`src/rtl/pc_fetch_ctrl_pkg.sv`:
```
// Shared fetch definitions: FSM state encodings, NOP constant and widths,
// reused by fetch, decode and hazard logic.
package pc_fetch_ctrl_pkg;

    typedef enum logic [1:0] {
        ST_IDLE  = 2'd0,
        ST_FETCH = 2'd1,
        ST_HOLD  = 2'd2,
        ST_KILL  = 2'd3
    } fetch_state_e;

    localparam int XLEN = 32;
    localparam int ILEN = 32;

    localparam logic [ILEN-1:0] NOP_INSTR_C = 32'h0000_0013;
    localparam logic [XLEN-1:0] PC_STEP     = 32'd4;

    function automatic logic [XLEN-1:0] align_pc(input logic [XLEN-1:0] a);
        return a & ~32'h0000_0003;
    endfunction

endpackage

```
`src/rtl/fetch_skid_buf.sv`:
```
// One-entry pc/instruction holding buffer used when decode stalls
// on the same cycle a fetch response returns.
module fetch_skid_buf
    import pc_fetch_ctrl_pkg::*;
#(
    parameter logic [ILEN-1:0] NOP_INSTR = NOP_INSTR_C
) (
    input  logic            clk_i,
    input  logic            rst_n_i,
    input  logic            i_load,
    input  logic            i_drain,
    input  logic            i_clear,
    input  logic [XLEN-1:0] i_pc,
    input  logic [ILEN-1:0] i_instr,
    output logic            o_full,
    output logic [XLEN-1:0] o_pc,
    output logic [ILEN-1:0] o_instr
);

    logic            r_full;
    logic [XLEN-1:0] r_pc;
    logic [ILEN-1:0] r_instr;

    always_ff @(posedge clk_i or negedge rst_n_i) begin
        if (!rst_n_i) begin
            r_full  <= 1'b0;
            r_pc    <= '0;
            r_instr <= NOP_INSTR;
        end else if (i_clear) begin
            r_full  <= 1'b0;
        end else if (i_load) begin
            r_full  <= 1'b1;
            r_pc    <= i_pc;
            r_instr <= i_instr;
        end else if (i_drain) begin
            r_full  <= 1'b0;
        end
    end

    assign o_full  = r_full;
    assign o_pc    = r_pc;
    assign o_instr = r_instr;

endmodule

```
`src/rtl/pc_fetch_ctrl.sv`:
```
// RV32 instruction-fetch sequencer: PC, I-cache handshake, IF/ID register.
// Define PC_FETCH_PERF_EN to add the fetch/kill performance counters.
module pc_fetch_ctrl
    import pc_fetch_ctrl_pkg::*;
#(
    parameter logic [XLEN-1:0] RESET_PC  = 32'h0000_0000,
    parameter logic [ILEN-1:0] NOP_INSTR = NOP_INSTR_C
`ifdef PC_FETCH_PERF_EN
    ,
    parameter int PERF_W = 32
`endif
) (
    input  logic            clk_i,
    input  logic            rst_n_i,
    input  logic            stall_i,
    input  logic            redirect_i,
    input  logic [XLEN-1:0] redirect_pc_i,
    output logic            mem_read_o,
    output logic [XLEN-1:0] mem_addr_o,
    input  logic            mem_stall_i,
    input  logic [ILEN-1:0] mem_rdata_i,
    output logic            if_valid_o,
    output logic [XLEN-1:0] if_pc_o,
    output logic [ILEN-1:0] if_instr_o
`ifdef PC_FETCH_PERF_EN
    ,
    output logic [PERF_W-1:0] perf_fetch_o,
    output logic [PERF_W-1:0] perf_kill_o
`endif
);

    fetch_state_e    r_state;
    fetch_state_e    w_next;
    logic [XLEN-1:0] r_pc;
    logic [XLEN-1:0] r_pend;
    logic            r_if_valid;
    logic [XLEN-1:0] r_if_pc;
    logic [ILEN-1:0] r_if_instr;

    logic [XLEN-1:0] w_target;
    logic            w_read;
    logic            w_ifid_mem;
    logic            w_ifid_skid;
    logic            w_ifid_bubble;
    logic            w_skid_load;
    logic            w_skid_drain;
    logic            w_pc_inc;
    logic            w_pc_redir;
    logic            w_pc_pend;
    logic            w_pend_load;
    logic            w_kill;

    logic            w_skid_full;
    logic [XLEN-1:0] w_skid_pc;
    logic [ILEN-1:0] w_skid_instr;

    assign w_target = align_pc(redirect_pc_i);

    always_ff @(posedge clk_i or negedge rst_n_i) begin
        if (!rst_n_i) r_state <= ST_IDLE;
        else          r_state <= w_next;
    end

    always_comb begin
        w_next = r_state;
        unique case (r_state)
            ST_IDLE:  w_next = ST_FETCH;
            ST_FETCH: begin
                if (redirect_i)
                    w_next = mem_stall_i ? ST_KILL : ST_FETCH;
                else if (!mem_stall_i && stall_i)
                    w_next = ST_HOLD;
            end
            ST_HOLD:  if (redirect_i || !stall_i) w_next = ST_FETCH;
            ST_KILL:  if (!mem_stall_i) w_next = ST_FETCH;
        endcase
    end

    always_comb begin
        w_read        = 1'b0;
        w_ifid_mem    = 1'b0;
        w_ifid_skid   = 1'b0;
        w_ifid_bubble = 1'b0;
        w_skid_load   = 1'b0;
        w_skid_drain  = 1'b0;
        w_pc_inc      = 1'b0;
        w_pc_redir    = 1'b0;
        w_pc_pend     = 1'b0;
        w_pend_load   = 1'b0;
        w_kill        = 1'b0;
        unique case (r_state)
            ST_IDLE: w_pc_redir = redirect_i;
            ST_FETCH: begin
                w_read = 1'b1;
                if (redirect_i) begin
                    w_ifid_bubble = 1'b1;
                    w_pend_load   = mem_stall_i;
                    w_pc_redir    = !mem_stall_i;
                    w_kill        = !mem_stall_i;
                end else if (!mem_stall_i) begin
                    w_pc_inc    = 1'b1;
                    w_skid_load = stall_i;
                    w_ifid_mem  = !stall_i;
                end else begin
                    w_ifid_bubble = !stall_i;
                end
            end
            ST_HOLD: begin
                if (redirect_i) begin
                    w_ifid_bubble = 1'b1;
                    w_pc_redir    = 1'b1;
                end else if (!stall_i && w_skid_full) begin
                    w_ifid_skid  = 1'b1;
                    w_skid_drain = 1'b1;
                end
            end
            ST_KILL: begin
                w_read        = 1'b1;
                w_ifid_bubble = redirect_i || !stall_i;
                w_pend_load   = redirect_i && mem_stall_i;
                w_pc_redir    = redirect_i && !mem_stall_i;
                w_pc_pend     = !redirect_i && !mem_stall_i;
                w_kill        = !mem_stall_i;
            end
        endcase
    end

    // The address only moves on an accepted response or a redirect,
    // so it stays stable across cache stalls and the KILL drain.
    always_ff @(posedge clk_i or negedge rst_n_i) begin
        if (!rst_n_i) begin
            r_pc   <= RESET_PC;
            r_pend <= RESET_PC;
        end else begin
            if (w_pc_redir)     r_pc <= w_target;
            else if (w_pc_pend) r_pc <= r_pend;
            else if (w_pc_inc)  r_pc <= r_pc + PC_STEP;
            if (w_pend_load)    r_pend <= w_target;
        end
    end

    always_ff @(posedge clk_i or negedge rst_n_i) begin
        if (!rst_n_i) begin
            r_if_valid <= 1'b0;
            r_if_pc    <= '0;
            r_if_instr <= NOP_INSTR;
        end else if (w_ifid_mem) begin
            r_if_valid <= 1'b1;
            r_if_pc    <= r_pc;
            r_if_instr <= mem_rdata_i;
        end else if (w_ifid_skid) begin
            r_if_valid <= 1'b1;
            r_if_pc    <= w_skid_pc;
            r_if_instr <= w_skid_instr;
        end else if (w_ifid_bubble) begin
            r_if_valid <= 1'b0;
            r_if_pc    <= '0;
            r_if_instr <= NOP_INSTR;
        end
    end

    fetch_skid_buf #(
        .NOP_INSTR (NOP_INSTR)
    ) u_skid (
        .clk_i   (clk_i),
        .rst_n_i (rst_n_i),
        .i_load  (w_skid_load),
        .i_drain (w_skid_drain),
        .i_clear (redirect_i),
        .i_pc    (r_pc),
        .i_instr (mem_rdata_i),
        .o_full  (w_skid_full),
        .o_pc    (w_skid_pc),
        .o_instr (w_skid_instr)
    );

`ifdef PC_FETCH_PERF_EN
    logic [PERF_W-1:0] r_perf_fetch;
    logic [PERF_W-1:0] r_perf_kill;
    localparam logic [PERF_W-1:0] ONE = {{(PERF_W-1){1'b0}}, 1'b1};

    always_ff @(posedge clk_i or negedge rst_n_i) begin
        if (!rst_n_i) begin
            r_perf_fetch <= '0;
            r_perf_kill  <= '0;
        end else begin
            if (w_ifid_mem || w_ifid_skid) r_perf_fetch <= r_perf_fetch + ONE;
            if (w_kill)                    r_perf_kill  <= r_perf_kill + ONE;
        end
    end

    assign perf_fetch_o = r_perf_fetch;
    assign perf_kill_o  = r_perf_kill;
`endif

    assign mem_read_o = w_read;
    assign mem_addr_o = r_pc;
    assign if_valid_o = r_if_valid;
    assign if_pc_o    = r_if_pc;
    assign if_instr_o = r_if_instr;

endmodule

```
`config.mk`:
```
export PLATFORM = asap7
export DESIGN_NAME = pc_fetch_ctrl
export DESIGN_NICKNAME = d
export VERILOG_FILES = /design/src/rtl/pc_fetch_ctrl_pkg.sv /design/src/rtl/fetch_skid_buf.sv /design/src/rtl/pc_fetch_ctrl.sv
export SDC_FILE = /design/constraint.sdc
export NUM_CORES = 1
export LEC_CHECK = 0
export ABC_CLOCK_PERIOD_IN_PS = 220
export BUFFER_PORTS_ARGS = -buffer_cell BUFx2_ASAP7_75t_R
export CORE_UTILIZATION = 25
export CORNER = BC
export DETAILED_ROUTE_END_ITERATION = 8
export PLACE_DENSITY = 0.52
export SYNTH_ARGS = -nofsm -noshare
export SYNTH_HDL_FRONTEND = slang
export SYNTH_SLANG_ARGS = --single-unit
```
`constraint.sdc`:
```
# times in ps, capacitances in fF
create_clock -name clk_i -period 220 [get_ports clk_i]
set_input_delay 44 -clock clk_i [delete_from_list [all_inputs] [get_ports clk_i]]
set_output_delay 44 -clock clk_i [all_outputs]
set_load 5 [all_outputs]
```
### Yosys cells after proc, flatten, opt, wreduce, memory -nomap -nowiden

Index checks and enable logic that the tools add are counted.

* bits in writable memories: 0
* latch bits: 0
* input port bits: 69
* ROM bits: 0
* memories kept: 0
* flip-flop bits (word level): 194
* word-level logic and storage cells: 76

* shifts and indexed selects: 0
* equality and inequality tests: 6
* bitwise gates (word level): 1
* reductions and logical operators: 16
* multipliers: 0
* $lt $le $gt $ge: 0
* mux-type cells: 43
* $add $sub $neg: 1
* div/mod/pow operators: 0

Operators by type and width (number)
* 2-to-1 mux 32 bit: 9
* adder 32 x 3 -> 32 bit (second input constant): 1
* 2-to-1 mux 1 bit: 25
* 2-to-1 mux 2 bit: 5
* nonzero test 3 bit: 3
* case mux 2 bit (4 select lines): 1
* logical AND 1 bit: 5
* equality test 2 bit (second input constant): 2
* != test 2 bit (second input constant): 2
* case mux 1 bit (4 select lines): 1
* zero test 1 bit: 3
* != test 3 bit (second input constant): 1
* case mux 1 bit (3 select lines): 1
* AND reduction 3 bit: 1
* equality test 2 x 1 -> 1 bit (second input constant): 1
* zero test 2 bit: 1
* case mux 1 bit (2 select lines): 1
* AND reduction 2 bit: 1
* OR reduction 2 bit: 1
* logical OR 1 bit: 1
* inverter 1 bit: 1

### Logic depth before layout (Yosys ltp)

Gate-level depths: netlist (run 1).

* word-level depth: 8
* mapped depth: 8

### Cells and area by module

Synthesis (run 1) repeated with hierarchy kept, for this count alone.

* cell total of the unflattened synthesis: 952
* area total of the unflattened synthesis: 145.231 µm²

Modules (own cells, without submodules)
* pc_fetch_ctrl: times used 1, cells an instance 669, area an instance 101.841 µm²
* fetch_skid_buf: times used 1, cells an instance 283, area an instance 43.390 µm²

### Worst setup path after synthesis (run 1)

OpenSTA, ideal clock, no wires.

* path type: reg2reg
* start: register r_pc[6], in the netlist mem_addr_o[6]
* end: register r_pc[19], in the netlist mem_addr_o[19]
* required time: 214.3 ps
* library setup time: 5.7 ps
* arrival time: 208.0 ps
* period minus slack after synthesis: 213.8 ps
* slack: 6.2 ps
* stages on the path, launching flop included: 8
* path through: DFFASRHQNx1 > OR5x1 > BUFx6f > OR3x1 > BUFx6f > OR3x1 > AO21x1 > AO221x2

* longest elaborated chain between the ends: 4

Ends and longest elaborated chain
* start: declaration: RTL line pc_fetch_ctrl.sv:34 `logic [XLEN-1:0] r_pc;`
* start signal: assignment: RTL line pc_fetch_ctrl.sv:135 `if (w_pc_redir) r_pc <= w_target;`
* start signal: assignment: RTL line pc_fetch_ctrl.sv:136 `else if (w_pc_pend) r_pc <= r_pend;`
* start signal: assignment: RTL line pc_fetch_ctrl.sv:137 `else if (w_pc_inc) r_pc <= r_pc + PC_STEP;`
* adder 32 x 3 -> 32 bit: RTL line pc_fetch_ctrl.sv:137
* 2-to-1 mux 32 bit: RTL line pc_fetch_ctrl.sv:137
* 2-to-1 mux 32 bit: RTL line pc_fetch_ctrl.sv:136
* 2-to-1 mux 32 bit: RTL line pc_fetch_ctrl.sv:135

Every way passes these cells. The select of a mux whose other input is x is not followed.
A chain may end at the register's enable or synchronous reset.

### Worst setup path after layout (run 1)

* start: register r_state[0]
* end: register r_pc[20], in the netlist mem_addr_o[20]

* longest elaborated chain between the ends: 4

Ends and longest elaborated chain
* start: declaration: RTL line pc_fetch_ctrl.sv:32 `fetch_state_e r_state;`
* start signal: assignment: RTL line pc_fetch_ctrl.sv:61 `else r_state <= w_next;`
* equality test 2 bit: RTL line pc_fetch_ctrl.sv:91 `unique case (r_state)`
* 2-to-1 mux 1 bit: RTL line pc_fetch_ctrl.sv:91
* 2-to-1 mux 32 bit: RTL line pc_fetch_ctrl.sv:136
* 2-to-1 mux 32 bit: RTL line pc_fetch_ctrl.sv:135

Several ways; a longest one is shown, not always the timed one.

==> reports/metrics.yaml, run 1 <==
run_status:
  outcome: "complete, no violations"
critical_path:
  slowest_stage: "DFFASRHQNx1"
  crit_type: "reg -> reg"
  critPathBufInv: 2
  arrival_ps: 264
  crit_path_max_fanout: 20
  critical-path-top-delay-family: "simple AND/OR/NAND/NOR gates"
  cp-end-kind: "register"
  path_cells: "BUFx3, OR4x2, BUFx6f, AND3x1, AOI21x1, AND3x1, AO221x1"
  critPathLaunchType: "register"
  worstPathRequired_ps: 267
  path_common_cell: "AND3x1"
  ff2ff_setup_slack_ps: 2
  cpPeakStageDelay_ps: 50
cts:
  clk_pin_slew_worst_paths_ps: 12
  cts_tree: "done"
  clock_latency_ps: 63
  clock-sinks: 189
  cts_made_buffers: 17
  htreeDepth: 4
  cts_buffer_depth: 2
  root_buffer: "BUFx8"
floorplan:
  dieArea_um2: 662
  coreArea_um2: 557
  rows: 87
  io_pins: 167
  die_h_um: 25.7
  die_x_um: 25.7
  start_util: 0.253
routing:
  vias: 11100
  drc: 0
  first_pass_iters: 4
  vias_per_cell: 6.91
  wl_per_cell_um: 2.39
  wl_mm: 3.83
  drtIter0Drc: 216
  detail-route-antenna-nets: 0
sta:
  tightest_slew_ps: 146
  rsz0062_at_grt: "yes"
  setup_slack_ps: 2.50
  hold_viol_final: 0
  setup_viol: 0
  final-max-slew-violation-count: 0
  max_freq_ghz: 4.60
  finalClockSkew_ps: 5.63
  maxSlewHeadroom: 0.544
  period_share: 0.989
  period_minus_slack_ps: 218
power:
  p_leak_nw: 91.7
  finalPower_mw: 4.12
  vdd_drop_max_mv: 8.16
  power.density_nw_per_um2: 22500
layout:
  layout_common_cells: "224 x BUFx2, 189 x DFFASRHQNx1, 189 x TIEHIx1, 167 x INVx1, 92 x BUFx3"
  syn_to_final_growth_pct: 30.0
  fin_nets: 1488
  final_common_cell: "BUFx2"
  fillers: 2652
  drive_above_1_share: 0.391
  diodes: 0
synthesis:
  ys_ff_latch: 189
  synthArstFlopShare: 1.00
  synth_warnings: 1
  synth_cell_types: 35
  avgSynthCellArea_um2: 0.148
  netlist_instances: 954
  syn_area_um2: 141
  yosysSeqAreaShare: 0.509
  synth_flop_cell: "DFFASRHQNx1"
global_routing:
  grt-ovfl-total: 0
  grt_pass1_wl_mm: 5.73
  grt_use_total: 0.0702
  grt_pass1_vias: 9624
  grt_start_max_net_pins: 44
placed_design:
  portBuffers: 162
  place_congestion: 0.555
  hpwl_mm: 2.81
  place_ws_ps: -5.18
min_path:
  hp-class: "in -> reg"
run:
  drv_cap: 0
## sequential cells by signal, indices dropped and copies added (netlist names)
register	count
if_instr_o	32
u_skid.o_instr	32
if_pc_o	31
mem_addr_o	30
r_pend	30
u_skid.o_pc	30
r_state	2
if_valid_o	1
u_skid.o_full	1
## tightest hold or removal path: stages
cell	delay (ps)
BUFx2	10
BUFx2	13
AO21x1	14
## where the power goes
group	switching (mW)	internal, mW	leakage (nW)
sequential	0.108	1.33	21.2
clock	0.556	0.849	6.84
combinational	0.692	0.585	63.7
total	1.36	2.76	91.7
## final timing paths
kind | startpoint | endpoint | cells past startpoint
min | redirect_pc_i[8] | r_pend[8] | 3
max | r_state[0] | mem_addr_o[20] | 7
min reg2reg | u_skid.o_instr[10] | u_skid.o_instr[10] | 2
max reg2reg | r_state[0] | mem_addr_o[20] | 7
min in group asynchronous | rst_n_i | u_skid.o_instr[2] | 3
max in group asynchronous | rst_n_i | r_pend[2] | 4
## kinds of logic (layout without fill, tap and decap cells)
family          count (synthesis)  count (layout)  synth area share
flops                         189             189             0.509
simple gates                  236             236             0.153
other cells                     2             191          0.000621
compound gates                269             269             0.234
buf+inv                       252             541            0.0968
xor+xnor                        6               6           0.00683
## metal layers
metal / GRT usage / vias up / part of all wire / wire length [µm]
M7: 0 / - / 0 / 0
M6: 0 / 0 / 0 / 0
M5: 0.0210 / 0 / 0.031 / 117
M4: 0.0259 / 117 / 0.086 / 330
M3: 0.129 / 632 / 0.45 / 1740
M2: 0.170 / 6329 / 0.43 / 1640
M1: - / 4019 / - / -
## through the flow
step	TNS [ps]	utilization	area (µm²)	instances	hold WS, ps
2_1_floorplan	0	-	149	1143	18.2
4_1_cts	0	0.326	182	1592	0.232
6_report	0	0.329	183	1606	7.29
3_3_place_gp	-7.21	0.304	169	1491	44.4
5_1_grt	-7.43	0.329	183	1606	1.70
3_5_place_dp	-43.9	0.304	169	1491	44.9
## cells in the mapped netlist, types with 16 or more instances
cell           n  area (µm²)
AND2x2        45        3.94
AO21x1        90        7.87
OR3x1         27        2.36
OR4x1         16        1.63
DFFASRHQNx1  189        71.6
AND3x1        24        2.10
BUFx2         74        5.39
AO222x2       59        10.3
INVx1        171        7.48
AO221x1       19        2.77
NAND2x1       46        4.02
OA21x2        46        4.69
NOR2x1        49        4.29
## what timing repair did
action                                  CTS  global route
gates resized for setup                   1            11
setup buffers                             8             9
endpoints found under the setup margin   48            29
hold buffers                             62             5
pin swaps                                 0             0
hold endpoints to repair                 76             5
## cell type report
type | instances | area [µm²] | area share
multi-input combinational | 511 | 55.5 | 0.303
sequential | 189 | 71.6 | 0.391
timing repair buffer | 337 | 27.8 | 0.152
tie | 191 | 8.35 | 0.0456
tap | 174 | 5.07 | 0.0277
clock inverter | 8 | 0.656 | 0.00358
inverter | 172 | 7.60 | 0.0415
clock buffer | 24 | 6.44 | 0.0352
No activity file was read; power rests on OpenSTA's default activity.
==> run 2: changes to the inputs <==
--- a/config.mk
+++ b/config.mk
@@ -11,6 +11,7 @@
 export CORNER = BC
 export DETAILED_ROUTE_END_ITERATION = 8
 export PLACE_DENSITY = 0.52
+export SETUP_SLACK_MARGIN = 30.0
 export SYNTH_ARGS = -nofsm -noshare
 export SYNTH_HDL_FRONTEND = slang
 export SYNTH_SLANG_ARGS = --single-unit
==> reports/metrics.yaml, run 2 (same netlist as run 1, synthesis figures left out) <==
cts:
  clk_pin_slew_worst_paths_ps: 11
  htreeDepth: 4
  cts_tree: "done"
  cts_made_buffers: 17
  cts_buffer_depth: 2
  root_buffer: "BUFx8"
  clock_latency_ps: 63
  clock-sinks: 189
sta:
  period_minus_slack_ps: 212
  tightest_slew_ps: 167
  setup_slack_ps: 8.09
  timing.hold.ws_ps: 4.65
  final-max-slew-violation-count: 0
  maxSlewHeadroom: 0.479
  finalClockSkew_ps: 5.92
  setup_viol: 0
  hold_viol_final: 0
  max_freq_ghz: 4.72
  tns_ps: 0
  rsz0062_at_grt: "yes"
  period_share: 0.963
floorplan:
  dieArea_um2: 662
  die_h_um: 25.7
  die_x_um: 25.7
  rows: 87
  start_util: 0.253
  coreArea_um2: 557
  io_pins: 167
routing:
  drc: 0
  vias: 11900
  drtIter0Drc: 235
  wl_mm: 4.31
  detail-route-antenna-nets: 0
  vias_per_cell: 6.88
  wl_per_cell_um: 2.48
  first_pass_iters: 4
run:
  drv_cap: 0
layout:
  final_util: 0.367
  syn_to_final_growth_pct: 45.2
  layout_common_cells: "193 x BUFx2, 189 x DFFASRHQNx1, 189 x TIEHIx1, 171 x BUFx3, 141 x INVx1"
  final_cell_area_um2: 204
  final_common_cell: "BUFx2"
  fin_nets: 1619
  drive_above_1_share: 0.469
  diodes: 0
global_routing:
  m4_usage: 0.0281
  grt_pass1_wl_mm: 6.15
  grt_start_max_net_pins: 42
  grt_pass1_vias: 10300
  grt-ovfl-total: 0
  grt_use_total: 0.0754
  grtUsagem2: 0.186
  busiest_layer: "M2"
  grtUsagem3: 0.137
critical_path:
  cpPeakStageDelay_ps: 48
  arrival_ps: 257
  crit_type: "reg -> reg"
  critPathLaunchType: "register"
  crit_path_max_fanout: 5
  worstPathRequired_ps: 265
  slowest_stage: "OR5x2"
  reg2reg_depth: 6
  cp-end-kind: "register"
  path_cells: "OR5x2, OR3x2, BUFx3, OA31x2, OR3x1, AOI21x1"
placed_design:
  hpwl_mm: 2.80
  place_area_um2: 169
  place_congestion: 0.546
  portBuffers: 162
  place_ws_ps: 3.27
min_path:
  holdPathStages: 2
  hp-class: "in -> reg"
power:
  vdd_drop_max_mv: 9.93
  power.density_nw_per_um2: 22500
  p_leak_nw: 116
run_status:
  outcome: "complete, no violations"
-- run 2: changes by cell type in the layout (fill, tap and decap cells not counted), moves of 4 or more --
cell	before	now
BUFx3	92	171
BUFx6f	20	77
BUFx2	224	193
INVx1	167	141
BUFx12f	0	17
AND2x2	45	32
AND2x4	0	13
INVx4	3	13
INVx3	4	13
OR3x1	27	22
OR3x2	0	5
AND3x4	0	4
BUFx4	1	5
-- run 2: area by class of cell --
class / instances / area (µm²)
clock buffers: 25 / 6.90
clock inverters: 6 / 0.525
fillers: 2626 / 352
inverters: 172 / 8.51
multi-input cells: 512 / 57.5
flip-flops and latches: 189 / 71.6
well taps: 174 / 5.07
tie cells: 191 / 8.35
repair buffers: 467 / 45.9
-- run 2: layer usage --
| layer | wire length, µm | vias to the layer above | part of all wire |
|---|---|---|---|
| M7 | 0 | - | 0 |
| M6 | 0 | 0 | 0 |
| M5 | 131 | 0 | 0.030 |
| M4 | 402 | 109 | 0.093 |
| M3 | 1960 | 713 | 0.46 |
| M2 | 1810 | 6842 | 0.42 |
| M1 | - | 4281 | - |
-- run 2: critical path, delay by kind of cell (launching register included) --
kind / cells / cell delay, ps
DFF: 1 / 43
AOI/OAI and AO/OA: 2 / 25
buffers and inverters: 1 / 18
and+or+nand+nor: 3 / 106
-- run 2: metrics by stage --
step	power (mW)	std cells
after global placement	2.67	1484
final	4.60	1736
after detailed placement	2.68	1484
after CTS	4.49	1681
after global routing	4.73	1736
after floorplan	2.37	1143
-- run 2: worst paths after layout --
check                                     endpoint               start  slack (ps)
worst max-delay path                mem_addr_o[17]       mem_addr_o[4]           8
max in group asynchronous       u_skid.o_instr[11]             rst_n_i         117
worst max register to register      mem_addr_o[17]       mem_addr_o[4]           8
worst min register to register  u_skid.o_instr[24]  u_skid.o_instr[24]          48
worst min-delay path                if_instr_o[12]     mem_rdata_i[12]           5
min in group asynchronous          u_skid.o_pc[23]             rst_n_i          12
-- run 2: power by group --
part | internal, mW | switching (mW) | total (mW)
Clock | 0.910 | 0.556 | 1.47
Sequential | 1.33 | 0.109 | 1.44
Combinational | 0.879 | 0.812 | 1.69
Total | 3.12 | 1.48 | 4.60
-- run 2: what timing repair did --
item                                    CTS  global route
endpoints found under the hold margin    77             0
setup buffers                            98            43
cloned                                    6            12
endpoints found under the setup margin  133           157
hold buffers                             62             0
pin swaps                                52            34
resized for setup                       181            84
==> run 3: changes to the inputs <==
--- a/config.mk
+++ b/config.mk
@@ -5,6 +5,7 @@
 export SDC_FILE = /design/constraint.sdc
 export NUM_CORES = 1
 export LEC_CHECK = 0
+export ABC_AREA = 0
 export ABC_CLOCK_PERIOD_IN_PS = 220
 export BUFFER_PORTS_ARGS = -buffer_cell BUFx2_ASAP7_75t_R
 export CORE_UTILIZATION = 25
==> constraint.sdc (replaced) <==
# times in ps, capacitances in fF
create_clock -name clk_i -period 220 [get_ports clk_i]
set_input_delay 22 -clock clk_i [delete_from_list [all_inputs] [get_ports clk_i]]
set_output_delay 22 -clock clk_i [all_outputs]
set_load 5 [all_outputs]
==> reports/metrics.yaml, run 3 (same netlist as run 1, synthesis figures left out) <==
run_status:
  outcome: "complete, no violations"
cts:
  cts_tree: "done"
  cts_buffer_depth: 2
  clk_pin_slew_worst_paths_ps: 13
  clock_latency_ps: 64
  root_buffer: "BUFx8"
  cts_made_buffers: 17
  clock-sinks: 189
  htreeDepth: 4
layout:
  diodes: 0
  final_cell_area_um2: 210
  fillers: 2676
  final_common_cell: "BUFx2"
  fin_nets: 1688
  fin_cells: 1806
  syn_to_final_growth_pct: 49.3
  layout_common_cells: "329 x BUFx2, 189 x DFFASRHQNx1, 189 x TIEHIx1, 145 x INVx1, 106 x BUFx3"
  drive_above_1_share: 0.496
critical_path:
  crit_path_max_fanout: 6
  crit_type: "reg -> reg"
  ff2ff_setup_slack_ps: 3
  reg2reg_depth: 7
  cp-end-kind: "register"
  reg2reg_from: "mem_addr_o[4]"
  r2r_end: "mem_addr_o[19]"
  arrival_ps: 273
  worstPathRequired_ps: 276
  critPathLaunchType: "register"
global_routing:
  grt_start_max_net_pins: 48
  grt_use_total: 0.0767
  grt_pass1_vias: 10600
  grt-ovfl-total: 0
  grt_pass1_wl_mm: 6.27
routing:
  first_pass_iters: 4
  m3_length_mm: 2.05
  wl_m2_mm: 1.76
  wl_m4_um: 393
  wl_per_cell_um: 2.39
  drtIter0Drc: 240
  detail-route-antenna-nets: 0
  vias: 12200
  drc: 0
  vias_per_cell: 6.77
  wl_mm: 4.31
placed_design:
  place_inst: 1476
  portBuffers: 162
  place_area_um2: 168
  hpwl_mm: 2.75
  place_congestion: 0.541
sta:
  setup_viol: 0
  timing.hold.ws_ps: 3.65
  period_share: 0.985
  finalClockSkew_ps: 6.67
  period_minus_slack_ps: 217
  rsz0062_at_grt: "yes"
  maxSlewHeadroom: 0.588
  tightest_slew_ps: 132
  max_freq_ghz: 4.61
  final-max-slew-violation-count: 0
  hold_viol_final: 0
floorplan:
  dieArea_um2: 662
  coreArea_um2: 557
  die_h_um: 25.7
  rows: 87
  start_util: 0.253
  die_x_um: 25.7
  io_pins: 167
min_path:
  hp-start: "mem_rdata_i[16]"
  holdPathStages: 4
  whs_endpoint: "if_instr_o[16]"
  hp-class: "in -> reg"
run:
  drv_cap: 0
power:
  vdd_drop_max_mv: 7.85
  power.density_nw_per_um2: 21200
  p_leak_nw: 118
[run 3: cell count changes in the layout (fill, tap and decap cells not counted), sizes merged]
cell	delta
AND3	-1
BUF	+65
CKINVDC	+2
INV	+4
[run 3: layout make-up]
class                           count  area [µm²]  share of cell area
Clock buffer                       20        5.89              0.0280
Clock inverter                     12        1.62             0.00770
Inverter                          172        8.22              0.0391
Multi-Input combinational cell    511        59.2               0.281
Sequential cell                   189        71.6               0.341
Tap cell                          174        5.07              0.0241
Tie cell                          191        8.35              0.0397
Timing Repair Buffer              537        50.3               0.239
[run 3: per-stage QoR]
step	setup TNS [ps]	power [mW]	setup WS (ps)	util
final	0	4.46	3.26	0.378
after global routing	-2.87	4.60	-1.48	0.378
after CTS	0	4.37	6.50	0.361
after detailed placement	0	2.67	2.68	0.302
after global placement	0	2.66	2.77	0.302
after floorplan	0	2.36	7.21	-
[run 3: per-layer routing]
layer | vias up | share of wire | global-route usage
M5 | 0 | 0.026 | 0.0183
M7 | - | 0 | 0
M4 | 112 | 0.091 | 0.0290
M2 | 6965 | 0.41 | 0.182
M1 | 4417 | - | -
M3 | 737 | 0.47 | 0.147
M6 | 0 | 0 | 0
[run 3: power breakdown]
| group | leakage [nW] | switching (mW) | internal [mW] |
|---|---|---|---|
| logic | 90.3 | 0.782 | 0.819 |
| registers | 21.2 | 0.118 | 1.33 |
| clock network | 6.85 | 0.602 | 0.808 |
[run 3: worst max path at each step]
stage                        from             end  cells after the start
global placement       r_state[1]     if_pc_o[15]                      5
CTS                    r_state[0]     if_pc_o[28]                      8
detailed placement     r_state[1]     if_pc_o[15]                      5
global route        mem_addr_o[4]  mem_addr_o[19]                      7
floorplan           mem_addr_o[6]  mem_addr_o[16]                      7
finish              mem_addr_o[4]  mem_addr_o[19]                      7
[run 3: repair_timing]
action	4_1_cts	5_1_grt
hold buffers	183	7
cloned	18	9
endpoints found under the setup margin	140	177
resized for setup	155	131
setup buffers	55	26
endpoints found under the hold margin	162	7
pin swaps	45	78
[run 3: worst max-delay path, stage by stage (launching register included)]
cell         delay, ps
DFFASRHQNx1         44
OR5x1               44
OR3x1               30
BUFx6f              18
BUFx6f              14
OR3x1               19
AO21x1              15
AO221x2             23
